[src/rtl/stavka_pkg.sv]
// Shared opcodes, control words and FSM state type for the two-requester
// command sequencer.
package stavka_pkg;

   localparam int DATA_W_DEF = 4;

   localparam logic [1:0] CMD_LOAD  = 2'b00;
   localparam logic [1:0] CMD_LOAD2 = 2'b01;
   localparam logic [1:0] CMD_INC   = 2'b10;
   localparam logic [1:0] CMD_WAIT  = 2'b11;

   localparam logic [2:0] CTRL_IDLE  = 3'b000;
   localparam logic [2:0] CTRL_LOAD  = 3'b001;
   localparam logic [2:0] CTRL_LOAD2 = 3'b011;
   localparam logic [2:0] CTRL_INC   = 3'b101;

   typedef enum logic [1:0] {
      ST_IDLE = 2'd0,
      ST_EXEC = 2'd1,
      ST_DONE = 2'd2
   } state_t;

   // LOAD and LOAD2 always issue exactly one word; the others repeat N times.
   function automatic logic is_single(input logic [1:0] cmd);
      return (cmd == CMD_LOAD) || (cmd == CMD_LOAD2);
   endfunction

endpackage

[src/rtl/stavka_c_sequencer_rr_arbiter2.sv]
// Two-way round-robin arbiter: on a tie the requester that did not win last
// time is granted. Grant is one-hot and only asserted while en is high.
module rr_arbiter2 (
   input  logic [1:0] req,
   input  logic       last_id,
   input  logic       en,
   output logic [1:0] grant
);

   always_comb begin
      grant = 2'b00;
      if (en) begin
         if (req == 2'b11) begin
            grant = last_id ? 2'b01 : 2'b10;
         end else begin
            grant = req;
         end
      end
   end

endmodule

[src/rtl/stavka_c_sequencer.sv]
// Command sequencer: arbitrates requesters A/B and expands each accepted
// command into a timed run of datapath control words.
//
//   state   | meaning
//   --------+-------------------------------------------------------------
//   ST_IDLE | waiting for a request; ready goes to the granted requester
//   ST_EXEC | driving control words, counter counts down to 1
//   ST_DONE | one-cycle done pulse tagged with the requester id
module stavka_c_sequencer
   import stavka_pkg::*;
#(
   parameter int DATA_W = DATA_W_DEF
) (
   input  logic              clk,
   input  logic              rst,
   input  logic              a_valid,
   output logic              a_ready,
   input  logic [1:0]        a_cmd,
   input  logic [DATA_W-1:0] a_data,
   input  logic              b_valid,
   output logic              b_ready,
   input  logic [1:0]        b_cmd,
   input  logic [DATA_W-1:0] b_data,
   output logic [2:0]        ctrl_out,
   output logic [DATA_W-1:0] data_out,
   output logic              busy,
   output logic              done,
   output logic              done_id
);

   state_t            state_q, state_d;
   logic [1:0]        grant;
   logic [DATA_W-1:0] cnt_q;
   logic [DATA_W-1:0] data_q;
   logic [1:0]        cmd_q;
   logic              id_q;
   logic              last_id_q;

   logic              accept;
   logic              sel_id;
   logic [1:0]        sel_cmd;
   logic [DATA_W-1:0] sel_data;
   logic [DATA_W-1:0] load_cnt;

   rr_arbiter2 u_arb (
      .req     ({b_valid, a_valid}),
      .last_id (last_id_q),
      .en      (state_q == ST_IDLE),
      .grant   (grant)
   );

   assign a_ready  = grant[0];
   assign b_ready  = grant[1];
   assign accept   = |grant;
   assign sel_id   = grant[1];
   assign sel_cmd  = sel_id ? b_cmd  : a_cmd;
   assign sel_data = sel_id ? b_data : a_data;
   assign load_cnt = is_single(sel_cmd) ? DATA_W'(1) : sel_data;

   always_ff @(posedge clk) begin
      if (rst) begin
         state_q <= ST_IDLE;
      end else begin
         state_q <= state_d;
      end
   end

   always_comb begin
      state_d = state_q;
      unique case (state_q)
         ST_IDLE: begin
            if (accept) begin
               state_d = (load_cnt != '0) ? ST_EXEC : ST_DONE;
            end
         end
         ST_EXEC: begin
            if (cnt_q == DATA_W'(1)) begin
               state_d = ST_DONE;
            end
         end
         ST_DONE: state_d = ST_IDLE;
         default: state_d = ST_IDLE;
      endcase
   end

   always_ff @(posedge clk) begin
      if (rst) begin
         cnt_q     <= '0;
         data_q    <= '0;
         cmd_q     <= CMD_LOAD;
         id_q      <= 1'b0;
         last_id_q <= 1'b1;
      end else begin
         if ((state_q == ST_IDLE) && accept) begin
            cnt_q  <= load_cnt;
            data_q <= sel_data;
            cmd_q  <= sel_cmd;
            id_q   <= sel_id;
         end else if (state_q == ST_EXEC) begin
            cnt_q <= cnt_q - DATA_W'(1);
         end
         if (state_q == ST_DONE) begin
            last_id_q <= id_q;
         end
      end
   end

   // Datapath drive is decoded purely from registered state.
   always_comb begin
      ctrl_out = CTRL_IDLE;
      data_out = '0;
      if (state_q == ST_EXEC) begin
         unique case (cmd_q)
            CMD_LOAD: begin
               ctrl_out = CTRL_LOAD;
               data_out = data_q;
            end
            CMD_LOAD2: begin
               ctrl_out = CTRL_LOAD2;
               data_out = data_q;
            end
            CMD_INC:  ctrl_out = CTRL_INC;
            default:  ctrl_out = CTRL_IDLE;
         endcase
      end
   end

   assign busy    = (state_q != ST_IDLE);
   assign done    = (state_q == ST_DONE);
   assign done_id = (state_q == ST_DONE) && id_q;

endmodule

[config.mk]
export PLATFORM = asap7
export DESIGN_NAME = stavka_c_sequencer
export DESIGN_NICKNAME = d
export VERILOG_FILES = /design/src/rtl/stavka_pkg.sv /design/src/rtl/stavka_c_sequencer_rr_arbiter2.sv /design/src/rtl/stavka_c_sequencer.sv
export SDC_FILE = /design/constraint.sdc
export NUM_CORES = 1
export LEC_CHECK = 0
export ABC_AREA = 1
export BUFFER_PORTS_ARGS = -buffer_cell BUFx2_ASAP7_75t_R
export CAP_MARGIN = 20
export CORE_ASPECT_RATIO = 0.8
export CORE_MARGIN = 3
export CORE_UTILIZATION = 25
export CORNER = TC
export DETAILED_ROUTE_END_ITERATION = 8
export GPL_TIMING_DRIVEN = 0
export PLACE_DENSITY_LB_ADDON = 0.3
export RECOVER_POWER = 50
export SYNTH_ARGS = -nofsm -noshare
export SYNTH_HDL_FRONTEND = slang
export SYNTH_SLANG_ARGS = --single-unit
[constraint.sdc]
# times in ps, capacitances in fF
create_clock -name clk -period 260 [get_ports clk]
set_input_delay 78 -clock clk [delete_from_list [all_inputs] [get_ports clk]]
set_output_delay 78 -clock clk [all_outputs]
set_load 2 [all_outputs]
Yosys cells after proc, flatten, opt, wreduce, memory -nomap -nowiden
Index checks and enable logic that the tools add are counted.
{"block": "totals", "reg_bits": 14, "inputBits": 16, "word_cells": 44}
{"block": "classes", "n_addsub": 1, "eq_ne": 9, "muxes": 16, "n_reduce_logical": 12}
{"operator": "two-way mux 4 bit", "count": 6}
{"operator": "two-way mux 2 bit", "count": 7}
{"operator": "one-hot mux 3 bit (3 select lines)", "count": 1}
{"operator": "equality test 2 x 1 -> 1 bit, second input constant", "count": 3}
{"operator": "equality test 2 bit, second input constant", "count": 3}
{"operator": "zero test 2 bit", "count": 3}
{"operator": "equality test 4 x 1 -> 1 bit, second input constant", "count": 1}
{"operator": "!= test 2 bit, second input constant", "count": 2}
{"operator": "one-hot mux 2 bit (2 select lines)", "count": 1}
{"operator": "nonzero test 2 bit", "count": 2}
{"operator": "nonzero test 4 bit", "count": 1}
{"operator": "OR reduction 2 bit", "count": 2}
{"operator": "subtractor 4 x 1 -> 4 bit, second input constant", "count": 1}
{"operator": "two-way mux 3 bit", "count": 1}
{"operator": "logical AND 1 bit", "count": 2}
{"operator": "AND reduction 2 bit", "count": 1}
{"operator": "logical OR 1 bit", "count": 1}

Logic depth before layout (Yosys ltp)
Gate-level depths: netlist of run 1.
{"block": "logic_depth", "ltp_word": 11, "depth_mapped": 10, "ltp_nobuf": 10}

Hierarchy
From an unflattened synthesis of run 1, not the netlist that was laid out.
{"block": "hier_totals", "cells_unflattened": 136, "hier_area_um2": 14.857}
{"module": "stavka_c_sequencer", "instances": 1, "cells_each": 129, "area_each_um2": 14.041, "seq_area_each_um2": 4.082}
{"module": "rr_arbiter2", "instances": 1, "cells_each": 7, "area_each_um2": 0.816, "seq_area_each_um2": 0.000}

Least setup slack after synthesis of run 1
Ideal clock, no wire load.
{"block": "synth_path", "path_type": "input-to-reg", "startpoint": "input a_valid", "endpoint": "register state_q[1]", "arrival_ps": 228.6, "t_required_ps": 239.1, "path_slack_ps": 10.5, "stages": 10, "path_cell_list": "INVx2 > OAI21x1 > NOR2x2 > NAND2x2 > NAND2x2 > INVx4 > NAND2x2 > INVx3 > NAND2x1 > AOI21x1"}
{"block": "synth_via", "elab_chain_len": 11, "elab_cells_between_ends": 16, "cone_classes": "3 x eq/ne; 8 x mux; 5 x reduce/logical"}
{"item": "start, declared", "line": "stavka_c_sequencer.sv:16", "text": "input logic a_valid,"}
{"item": "equality test 2 bit (*)", "line": "stavka_c_sequencer_rr_arbiter2.sv:13", "text": "if (req == 2'b11) begin"}
{"item": "two-way mux 2 bit (*)", "line": "stavka_c_sequencer_rr_arbiter2.sv:13"}
{"item": "two-way mux 2 bit (*)", "line": "stavka_c_sequencer_rr_arbiter2.sv:12", "text": "if (en) begin"}
{"item": "named net b_ready", "line": "stavka_c_sequencer.sv:21", "text": "output logic b_ready,"}
{"item": "two-way mux 2 bit", "line": "stavka_c_sequencer.sv:56", "text": "assign sel_cmd = sel_id ? b_cmd : a_cmd;"}
{"item": "equality test 2 x 1 -> 1 bit or zero test 2 bit (tied branches)", "line": "stavka_pkg.sv:25", "text": "return (cmd == CMD_LOAD) || (cmd == CMD_LOAD2);"}
{"item": "logical OR 1 bit", "line": "stavka_pkg.sv:25"}
{"item": "two-way mux 4 bit", "line": "stavka_c_sequencer.sv:58", "text": "assign load_cnt = is_single(sel_cmd) ? DATA_W'(1) : sel_data;"}
{"item": "nonzero test 4 bit", "line": "stavka_c_sequencer.sv:73", "text": "state_d = (load_cnt != '0) ? ST_EXEC : ST_DONE;"}
{"item": "two-way mux 2 bit", "line": "stavka_c_sequencer.sv:73"}
{"item": "two-way mux 2 bit", "line": "stavka_c_sequencer.sv:72", "text": "if (accept) begin"}
{"item": "one-hot mux 2 bit (2 select lines)", "line": "stavka_c_sequencer.sv:70", "text": "unique case (state_q)"}
{"item": "end signal, assigned", "line": "stavka_c_sequencer.sv:64", "text": "state_q <= state_d;"}
{"item": "end, declared", "line": "stavka_c_sequencer.sv:31", "text": "state_t state_q, state_d;"}
Mark *: on every way through the listed nets, which the timed path passes. The rest lies on a longest branch. The select of a mux whose other input is x is not followed.
A chain may end at the register's enable or synchronous reset.

Worst setup path after layout of run 1
{"block": "layout_path", "startpoint": "register state_q[1]", "endpoint": "output ctrl_out[0]"}
{"block": "layout_via", "elab_chain_len": 2}
{"item": "equality test 2 x 1 -> 1 bit", "line": "stavka_c_sequencer.sv:112", "text": "if (state_q == ST_EXEC) begin"}
{"item": "two-way mux 3 bit", "line": "stavka_c_sequencer.sv:112"}
{"item": "end, declared", "line": "stavka_c_sequencer.sv:24", "text": "output logic [2:0] ctrl_out,"}
Every way passes these cells.

==> implementation parameters, run 1 <==
Parameter                              Value

Routing
  Number of DRC violations after detailed-routing iteration 0    7
  Sum of routed wire length over all layers    341 um
  Router iterations before antenna repair    4
  Vias per inst    5.26
  Post-DRT Antenna Nets    0
  Detail Route M4 WL    23 um
  Length of routed wiring on M2    129 um
  Wire length on M3    149 um
  DRC violations left    0
  WL per Instance    1.56 um
  Routed vias    1153

Die
  Horizontal extent of the die    14.5 um
  Placeable core area    54.9 um2
  Area enclosed by the die boundary    187 um2
  Initial core utilization    26.5%
  Number of top-level pins    28
  DIE HEIGHT    12.8 um
  Total number of placement rows    24

Yosys
  Cell area after synthesis    14.6 um2
  Yosys Warn Count    1
  Ranking of synthesized cells by area    DFFHQNx1_ASAP7_75t_R (28%), OA21x2_ASAP7_75t_R (8.4%), INVx1_ASAP7_75t_R (7.8%)
  Count of state elements after synthesis    14
  Number of library cell types mapped by synthesis    22
  FFs w/ async S/R, synth    0%
  Prevailing post-synth register cell    DFFHQNx1_ASAP7_75t_R
  Post-Synthesis Net Count    147
  Synthesized instance count    131
  Most numerous cell in the Yosys netlist    INVx1_ASAP7_75t_R
  Largest area contributor in the netlist    DFFHQNx1_ASAP7_75t_R
  Fraction of synthesized cell area taken by the top area cell type    28.0%
  Commonest cells in the netlist    INVx1_ASAP7_75t_R (26), DFFHQNx1_ASAP7_75t_R (14), AO21x1_ASAP7_75t_R (12), OA21x2_ASAP7_75t_R (12), NAND2x1_ASAP7_75t_R (10)
  Sequential element share of the synthesized area    28.0%
  Per-instance average area after synthesis    0.111 um2

Place
  Count of port buffers added during placement    27
  Half-perimeter wire length after placement    288 um
  Final weighted congestion in routability-driven placement    0.490
  Worst slack at placement    -23.9 ps

Global routing
  Vias in the first global route    1144
  Maximum number of pins on one net before global-route repair    11
  Overflow left after global routing    0
  Overall global routing resource usage    2.33%
  Global-route wire length before repair    547 um

Critical path
  Worst-case reg-to-reg path depth    7
  Max Fanout on Critical Path    8
  Worst setup slack for register-to-register paths    -2 ps
  Nature of the critical path endpoint    primary output
  Worst r2r src    last_id_q
  End of the worst register-to-register path    cnt_q[3]
  Critical path start-end classification    reg -> out
  Required @ worst endpoint    182 ps
  Critical path startpoint category    flop
  Data arrival time of the critical path    198 ps

Timing
  Fin. max-slew vios    0
  Final-report setup violation count    12
  Slew headroom    78.6%
  Worst slew pin tran    68.4 ps
  Clock skew    2.42 ps
  Final hold slack    54.0 ps
  Unrepaired setup endpoints after global routing    yes
  Max frequency    3.63 GHz
  Final cycle utilization of the critical path    106%
  Minimum clock period    276 ps
  Setup slack after layout    -15.6 ps
  Count of endpoints failing hold in the final timing report    0

Job
  Number of maximum-capacitance violations    0

Power and ir drop
  Leak Pwr    17.6 nW
  Maximum vdd ir drop    2.84 mV
  Pwr Density    13700 nW/um2

Cells and area
  Fillers    289
  Net count, final    189
  Area occupied by registers    4.08 um2
  P&R area growth vs syn    36.1%
  Layout cell share with drive strength beyond 1    45.6%
  Footprint of the multi-input gates    9.04 um2
  # diodes    0

Clock tree
  Clock Tree Buf Depth    2
  Clk slew on worst S/H paths    23 ps
  CTS root buf    BUFx2_ASAP7_75t_R
  Cts hold-fix bufs    0
  Clock tree from TritonCTS    built
  CTS sink count    14
  CTS Buf Count    3
  Skew-Pair Late Insertion Delay    41 ps
  Htree depth    1

Run status
  Run status    finished with violations
  Violated checks    setup timing

Hold path
  Worst hold path stage count    2
  Origin of the worst min-delay path    rst
  Type of the worst min-delay path    in -> reg
  Worst min-delay path endpoint    state_q[0]
-- timing repair --
| item | CTS | global route |
|---|---|---|
| setup buffers | 10 | 0 |
| pin swaps | 9 | 6 |
| gates resized for setup | 26 | 2 |
| endpoints found under the setup margin | 12 | 13 |
| hold endpoints to repair | 0 | 0 |
-- layout make-up --
class                   count  share of cell area, %
clock buffers               3                   1.10
multi-input cells          85                   45.6
plain buffers               1                  0.588
well taps                  48                   7.05
inverters                  31                   8.08
flip-flops and latches     14                   20.6
repair buffers             37                   17.0
-- critical path, cell delays in order (launching register included) --
cell	delay [ps]
DFFHQNx1_ASAP7_75t_R	71
NAND2x2_ASAP7_75t_R	27
INVx3_ASAP7_75t_R	16
OA21x2_ASAP7_75t_R	22
BUFx6f_ASAP7_75t_R	18
-- metal layers --
layer | global-route usage [%] | vias to the layer above | share of wire (%)
M1 | - | 495 | -
M2 | 4.65 | 594 | 38
M3 | 4.00 | 44 | 44
M4 | 0.992 | 20 | 6.7
M5 | 1.83 | 0 | 11
M6 | 0 | 0 | 0
M7 | 0 | - | 0
-- through the flow --
step                      power [W]  std cells  instance area [um2]  utilization (%)  TNS (ps)
final                      0.000273        219                 19.8             36.1      -145
after CTS                  0.000274        219                 19.8             36.0      -148
after global routing       0.000285        219                 19.8             36.1      -282
after global placement     0.000224        206                 17.9             32.7      -320
after detailed placement   0.000224        206                 17.9             32.7      -331
after floorplan            0.000202        131                 14.6                -         0
-- flip-flops by register name, indices dropped and copies added, names as in the netlist --
| name | cells |
|---|---|
| cmd_q | 2 |
| cnt_q | 4 |
| data_q | 4 |
| id_q | 1 |
| last_id_q | 1 |
| state_q | 2 |
-- worst max-delay path by stage --
stage,cells after the start,from,slack (ps),end
CTS,4,state_q[1],-16,data_out[0]
detailed placement,5,a_valid,-24,b_ready
global route,4,state_q[1],-23,ctrl_out[0]
floorplan,10,a_valid,10,state_q[1]
finish,4,state_q[1],-16,ctrl_out[0]
global placement,11,a_valid,-24,state_q[1]
-- logic make-up (layout without fill, tap and decap cells) --
logic type | after synthesis | count (layout) | share of synthesized area (%)
AOI/OAI and AO/OA | 40 | 40 | 28.3
xor gates and xnor gates | 2 | 2 | 2.20
buffers and inverters | 32 | 72 | 11.5
DFF | 14 | 14 | 28.0
and+or+nand+nor | 43 | 43 | 30.0
-- layout by cell type (no fill, tap or decap) --
master and instances:
AND2x6_ASAP7_75t_R 1, NAND2x1_ASAP7_75t_R 9, DFFHQNx1_ASAP7_75t_R 14, INVx4_ASAP7_75t_R 1, BUFx3_ASAP7_75t_R 14, INVx3_ASAP7_75t_R 2
NOR2x2_ASAP7_75t_R 3, AOI21x1_ASAP7_75t_R 8, NAND2x2_ASAP7_75t_R 4, AND3x1_ASAP7_75t_R 9, BUFx6f_ASAP7_75t_R 6, BUFx2_ASAP7_75t_R 19
XOR2x2_ASAP7_75t_R 2, BUFx4f_ASAP7_75t_R 2, NOR2x1_ASAP7_75t_R 4, INVx1_ASAP7_75t_R 24, AND2x4_ASAP7_75t_R 1, INVx2_ASAP7_75t_R 3
AO21x1_ASAP7_75t_R 13, INVx8_ASAP7_75t_R 1, AND2x2_ASAP7_75t_R 7, NAND3x1_ASAP7_75t_R 4, OAI21x1_ASAP7_75t_R 7, OR3x1_ASAP7_75t_R 1
OA21x2_ASAP7_75t_R 12
-- where the power goes --
group | switching (W) | total (W) | internal (W)
Combinational | 0.0000759 | 0.000150 | 0.0000743
Sequential | 0.00000985 | 0.0000921 | 0.0000822
Clock | 0.0000184 | 0.0000304 | 0.0000120
Power figures use the tool's default switching activity.
==> run 2, diff against run 1 <==
SETUP_SLACK_MARGIN = 5.0   (was unset)
clock period = 300 ps   (was 260 ps; I/O delays follow)
==> run 2 against run 1 <==
Against the previous run: the flow now finishes without violations; final area fell by 2.4%; sequential power fell by 13%; register-to-register slack improved by 25 ps; critical endpoint is now done_id.
==> implementation parameters, run 2 (synthesis gave the netlist of run 1 again) <==
Parameter                              Value

Cells and area
  P&R area growth vs syn    32.9% (was 36.1%)
  Most frequent cells in the layout    INVx1_ASAP7_75t_R (24), BUFx2_ASAP7_75t_R (23), BUFx3_ASAP7_75t_R (15) (was INVx1_ASAP7_75t_R (24), BUFx2_ASAP7_75t_R (19), DFFHQNx1_ASAP7_75t_R (14), BUFx3_ASAP7_75t_R (14), AO21x1_ASAP7_75t_R (13))
  # diodes    0 (unchanged)
  Most common cell after layout, fill and taps aside    INVx1_ASAP7_75t_R (unchanged)
  Finished Cell Area    19.4 um2 (was 19.8 um2)
  Layout cell share with drive strength beyond 1    45.0% (was 45.6%)
  Leading registers by flop count    cnt_q: 4 flops, data_q: 4 flops (unchanged)
  Net count, final    189 (unchanged)

Place
  Final weighted congestion in routability-driven placement    0.490 (unchanged)
  Count of port buffers added during placement    27 (unchanged)
  Worst slack at placement    -7.87 ps (was -23.9 ps)
  Post-detailed-placement cell area    17.9 um2 (unchanged)
  Half-perimeter wire length after placement    288 um (unchanged)

Critical path
  Worst setup slack for register-to-register paths    23 ps (was -2 ps)
  Max Fanout on Critical Path    4 (was 8)
  Critical path startpoint category    flop (unchanged)
  Worst-case reg-to-reg path depth    7 (unchanged)
  Required @ worst endpoint    210 ps (was 182 ps)
  Crit path from    state_q[1] (unchanged)
  Nature of the critical path endpoint    primary output (unchanged)
  End of the worst register-to-register path    cnt_q[3] (unchanged)
  Critical Path End    done_id (was ctrl_out[0])
  Worst r2r src    last_id_q (unchanged)
  Critical path start-end classification    reg -> out (unchanged)
  Data arrival time of the critical path    200 ps (was 198 ps)

Die
  Number of top-level pins    28 (unchanged)
  Horizontal extent of the die    14.5 um (unchanged)
  Initial core utilization    26.5% (unchanged)
  Placeable core area    54.9 um2 (unchanged)
  DIE HEIGHT    12.8 um (unchanged)
  Area enclosed by the die boundary    187 um2 (unchanged)
  Total number of placement rows    24 (unchanged)

Timing
  Slew headroom    78.6% (about the same)
  Count of endpoints failing hold in the final timing report    0 (unchanged)
  Minimum clock period    290 ps
  Setup slack after layout    10.3 ps (was -15.6 ps)
  Fin. max-slew vios    0 (unchanged)
  Final cycle utilization of the critical path    96.6%
  Worst slew pin tran    68.6 ps (was 68.4 ps)
  Clock skew    2.39 ps (was 2.42 ps)
  Max frequency    3.45 GHz
  Unrepaired setup endpoints after global routing    yes (unchanged)
  Final-report setup violation count    0 (was 12)

Global routing
  Maximum number of pins on one net before global-route repair    11 (unchanged)
  Global-route wire length before repair    530 um (was 547 um)
  Overall global routing resource usage    2.26% (was 2.33%)
  Vias in the first global route    1102 (was 1144)
  Overflow left after global routing    0 (unchanged)

Power and ir drop
  Maximum vdd ir drop    3.00 mV (was 2.84 mV)
  Pwr Density    11900 nW/um2 (was 13700 nW/um2)
  Total power after layout    0.000231 W (was 0.000273 W)
  Leak Pwr    16.4 nW (was 17.6 nW)

Routing
  Vias per inst    5.26 (about the same)
  Post-DRT Antenna Nets    0 (unchanged)
  Sum of routed wire length over all layers    346 um (was 341 um)
  Number of DRC violations after detailed-routing iteration 0    4 (was 7)
  Routed vias    1151 (was 1153)
  DRC violations left    0 (unchanged)
  Router iterations before antenna repair    4 (unchanged)
  WL per Instance    1.58 um (was 1.56 um)

Clock tree
  CTS Buf Count    3 (unchanged)
  Cts hold-fix bufs    0 (unchanged)
  Clk slew on worst S/H paths    23 ps (about the same)
  Htree depth    1 (unchanged)
  CTS sink count    14 (unchanged)
  Skew-Pair Late Insertion Delay    41 ps (about the same)
  CTS root buf    BUFx2_ASAP7_75t_R (unchanged)
  Clock tree from TritonCTS    built (unchanged)
  Clock Tree Buf Depth    2 (unchanged)

Job
  Number of maximum-capacitance violations    0 (unchanged)

Hold path
  Type of the worst min-delay path    in -> reg (unchanged)

Run status
  Run status    completed (was finished with violations)
[run 2: changes by cell type in the layout (fill, tap and decap cells not counted)]
cell | before | now
INVx2_ASAP7_75t_R | 3 | 4
BUFx3_ASAP7_75t_R | 14 | 15
BUFx6f_ASAP7_75t_R | 6 | 1
NOR2x2_ASAP7_75t_R | 3 | 2
BUFx2_ASAP7_75t_R | 19 | 23
BUFx4f_ASAP7_75t_R | 2 | 1
NOR2x1_ASAP7_75t_R | 4 | 5
[run 2: report_power, final]
group | total, W | leakage (nW) | switching, W | internal, W
sequential | 0.0000798 | 3.15 | 0.00000855 | 0.0000713
combinational | 0.000125 | 13.1 | 0.0000649 | 0.0000600
clock | 0.0000262 | 0.205 | 0.0000158 | 0.0000104
total | 0.000231 | 16.4 | 0.0000892 | 0.000142
[run 2: per-layer routing]
metal	track usage [%]	wire (um)
M7	0	0
M6	0	0
M5	1.75	38
M4	0.929	26
M3	3.86	149
M2	4.59	132
[run 2: critical path: stages (launching register included)]
cell	delay, ps
DFFHQNx1_ASAP7_75t_R	72
BUFx2_ASAP7_75t_R	31
NOR2x2_ASAP7_75t_R	14
AND2x4_ASAP7_75t_R	22
BUFx4f_ASAP7_75t_R	18
[run 2: worst min path at each step]
stage	from	end	slack (ps)	depth (start not counted)
after global placement	state_q[0]	state_q[1]	58	1
final	rst	state_q[0]	66	2
after detailed placement	state_q[0]	state_q[1]	57	1
after global routing	rst	state_q[0]	65	2
after CTS	rst	state_q[0]	65	2
after floorplan	state_q[0]	state_q[1]	55	1
[run 2: final cells by class]
class | instances | area [um2]
multi-input combinational | 85 | 8.98
inverter | 31 | 1.60
timing repair buffer | 36 | 2.96
timing repair inverter | 1 | 0.0583
sequential | 14 | 4.08
tap | 48 | 1.40
buffer | 1 | 0.0729
fill | 305 | 35.6
clock buffer | 3 | 0.219
[run 2: what timing repair did]
action,CTS,global route
endpoints found under the setup margin,8,10
pin swaps,3,5
cloned,0,1
setup buffers,6,3
resized for setup,7,12
[run 2: per-stage QoR]
stage          TNS (ps)  instances  util [%]  hold slack (ps)
2_1_floorplan         0        131         -             55.5
3_3_place_gp      -7.28        206      32.7             57.6
3_5_place_dp      -7.87        206      32.7             57.4
4_1_cts               0        215      34.4             64.8
5_1_grt               0        219      35.3             65.2
6_report              0        219      35.3             65.6
==> run 3, diff against run 2 <==
--- a/config.mk
+++ b/config.mk
@@ -9,4 +9,6 @@
 export BUFFER_PORTS_ARGS = -buffer_cell BUFx2_ASAP7_75t_R
 export CAP_MARGIN = 20
+export CELL_PAD_IN_SITES_DETAIL_PLACEMENT = 0
+export CELL_PAD_IN_SITES_GLOBAL_PLACEMENT = 2
 export CORE_ASPECT_RATIO = 0.8
 export CORE_MARGIN = 3
==> constraint.sdc (replaced) <==
# times in ps, capacitances in fF
create_clock -name clk -period 300 [get_ports clk]
set_input_delay 90 -clock clk [delete_from_list [all_inputs] [get_ports clk]]
set_output_delay 90 -clock clk [all_outputs]
set_load 10 [all_outputs]
==> run 3 against run 2 <==
Against the previous run: sequential power is essentially flat; routed wire length is 11% higher; core utilization up 2.0 points; worst hold slack lost 0.52 ps; die area stayed put; critical endpoint is now ctrl_out[2].
==> implementation parameters, run 3 (synthesis gave the netlist of run 1 again) <==
Parameter                              Value

Job
  Number of maximum-capacitance violations    0 (unchanged)

Place
  Final weighted congestion in routability-driven placement    0.491 (was 0.490)
  Half-perimeter wire length after placement    317 um (was 288 um)
  Worst slack at placement    -24.6 ps (was -7.87 ps)
  Count of port buffers added during placement    27 (unchanged)

Cells and area
  Leading registers by flop count    cnt_q: 4 flops, data_q: 4 flops (unchanged)
  P&R area growth vs syn    40.6% (was 32.9%)
  Layout cell share with drive strength beyond 1    46.3% (was 45.0%)
  Most common cell after layout, fill and taps aside    INVx1_ASAP7_75t_R (unchanged)
  Net count, final    192 (was 189)
  Post-Route Utilization    37.3% (was 35.3%)
  Most frequent cells in the layout    INVx1_ASAP7_75t_R (25), BUFx2_ASAP7_75t_R (19), BUFx3_ASAP7_75t_R (15) (was INVx1_ASAP7_75t_R (24), BUFx2_ASAP7_75t_R (23), BUFx3_ASAP7_75t_R (15))
  # diodes    0 (unchanged)

Clock tree
  Htree depth    1 (unchanged)
  CTS root buf    BUFx2_ASAP7_75t_R (unchanged)
  CTS sink count    14 (unchanged)
  Clock Tree Buf Depth    2 (unchanged)
  Clk slew on worst S/H paths    26 ps (was 23 ps)
  Clock tree from TritonCTS    built (unchanged)
  Skew-Pair Late Insertion Delay    44 ps (was 41 ps)
  CTS Buf Count    3 (unchanged)
  Cts hold-fix bufs    0 (unchanged)

Routing
  Sum of routed wire length over all layers    383 um (was 346 um)
  Router iterations before antenna repair    4 (unchanged)
  DRC violations left    0 (unchanged)
  Number of DRC violations after detailed-routing iteration 0    15 (was 4)
  Vias per inst    5.33 (was 5.26)
  Post-DRT Antenna Nets    0 (unchanged)
  Routed vias    1188 (was 1151)
  WL per Instance    1.72 um (was 1.58 um)

Critical path
  End of the worst register-to-register path    cnt_q[2] (was cnt_q[3])
  Worst setup slack for register-to-register paths    9 ps (was 23 ps)
  Crit path from    state_q[1] (unchanged)
  Data arrival time of the critical path    208 ps (was 200 ps)
  Worst-case reg-to-reg path depth    8 (was 7)
  Critical path start-end classification    reg -> out (unchanged)
  Cell class contributing the biggest share of worst-path delay    flip-flops (unchanged)
  Critical path startpoint category    flop (unchanged)
  Max Fanout on Critical Path    8 (was 4)
  Worst r2r src    state_q[1] (was last_id_q)
  Nature of the critical path endpoint    primary output (unchanged)
  Required @ worst endpoint    210 ps (about the same)
  Worst path max stage delay    73 ps (was 72 ps)
  Library cell contributing the largest single delay on the critical path    DFFHQNx1_ASAP7_75t_R (unchanged)
  Critical path buffers and inverters    2 (unchanged)
  Sequence of cells on the critical path    NAND2x2 -> INVx3 -> AND3x1 -> BUFx6f (was BUFx2 -> NOR2x2 -> AND2x4 -> BUFx4f)

Hold path
  Worst min-delay path endpoint    state_q[0] (unchanged)
  Worst hold path stage count    2 (unchanged)
  Type of the worst min-delay path    in -> reg (unchanged)
  Origin of the worst min-delay path    rst (unchanged)

Timing
  Setup slack after layout    1.90 ps (was 10.3 ps)
  Max frequency    3.35 GHz (was 3.45 GHz)
  Worst slew pin tran    72.4 ps (was 68.6 ps)
  Count of endpoints failing hold in the final timing report    0 (unchanged)
  Fin. max-slew vios    0 (unchanged)
  Final cycle utilization of the critical path    99.4% (was 96.6%)
  Unrepaired setup endpoints after global routing    yes (unchanged)
  Clock skew    3.87 ps (was 2.39 ps)
  Minimum clock period    298 ps (was 290 ps)
  Slew headroom    77.4% (was 78.6%)
  Final-report setup violation count    0 (unchanged)

Die
  Placeable core area    54.9 um2 (unchanged)
  Area enclosed by the die boundary    187 um2 (unchanged)
  Total number of placement rows    24 (unchanged)
  Number of top-level pins    28 (unchanged)
  DIE HEIGHT    12.8 um (unchanged)
  Horizontal extent of the die    14.5 um (unchanged)
  Initial core utilization    26.5% (unchanged)

Power and ir drop
  Maximum vdd ir drop    2.66 mV (was 3.00 mV)
  Leak Pwr    19.1 nW (was 16.4 nW)
  Pwr Density    13000 nW/um2 (was 11900 nW/um2)

Global routing
  Maximum number of pins on one net before global-route repair    11 (unchanged)
  Overflow left after global routing    0 (unchanged)
  Global-route wire length before repair    603 um (was 530 um)
  Vias in the first global route    1197 (was 1102)
  Overall global routing resource usage    2.58% (was 2.26%)

Run status
  Run status    completed (unchanged)
[run 3: cell count changes in the layout (fill, tap and decap cells not counted)]
cell,change
BUFx6f_ASAP7_75t_R,+8
BUFx12f_ASAP7_75t_R,+1
BUFx2_ASAP7_75t_R,-4
INVx2_ASAP7_75t_R,-2
INVx1_ASAP7_75t_R,+1
NOR2x1_ASAP7_75t_R,-1
NOR2x2_ASAP7_75t_R,+1
[run 3: layer usage]
metal / GRT usage (%) / share of wire, % / wire [um]
M2: 5.23 / 40 / 155
M3: 4.52 / 44 / 170
M4: 1.60 / 7.8 / 30
M5: 1.34 / 7.3 / 28
M6: 0 / 0 / 0
M7: 0 / 0 / 0
[run 3: per-stage QoR]
| stage | hold slack [ps] | area (um2) | std cells | setup TNS (ps) | power (W) |
|---|---|---|---|---|---|
| 2_1_floorplan | 55.5 | 14.6 | 131 | 0 | 0.000192 |
| 3_5_place_dp | 58.0 | 17.9 | 206 | -85.6 | 0.000212 |
| 6_report | 65.1 | 20.5 | 223 | 0 | 0.000266 |
| 4_1_cts | 64.5 | 20.2 | 221 | 0 | 0.000267 |
| 3_3_place_gp | 57.1 | 17.9 | 206 | -54.9 | 0.000211 |
| 5_1_grt | 61.7 | 20.5 | 223 | -53.0 | 0.000278 |
[run 3: worst max path at each step]
stage | end | slack (ps) | depth (start not counted)
floorplan | ctrl_out[1] | 7 | 4
global placement | b_ready | -23 | 5
detailed placement | b_ready | -25 | 5
CTS | data_out[2] | 0.6 | 4
global route | data_out[1] | -8 | 5
finish | ctrl_out[2] | 2 | 4
[run 3: report_power, final]
| part | total (W) | switching, W | internal, W |
|---|---|---|---|
| clock | 0.0000355 | 0.0000191 | 0.0000164 |
| combinational | 0.000151 | 0.0000830 | 0.0000678 |
| sequential | 0.0000800 | 0.00000884 | 0.0000712 |
[run 3: timing repair]
action | 4_1_cts | 5_1_grt
pin swaps | 9 | 4
resized for setup | 36 | 4
setup buffers | 11 | 2
endpoints found under the setup margin | 11 | 12
[run 3: layout make-up]
class / instances / area, um2
Fill cell: 302 / 34.4
Buffer: 1 / 0.0729
Tap cell: 48 / 1.40
Sequential cell: 14 / 4.08
Clock buffer: 4 / 0.335
Inverter: 31 / 1.59
Timing Repair Buffer: 40 / 3.98
Multi-Input combinational cell: 85 / 9.04
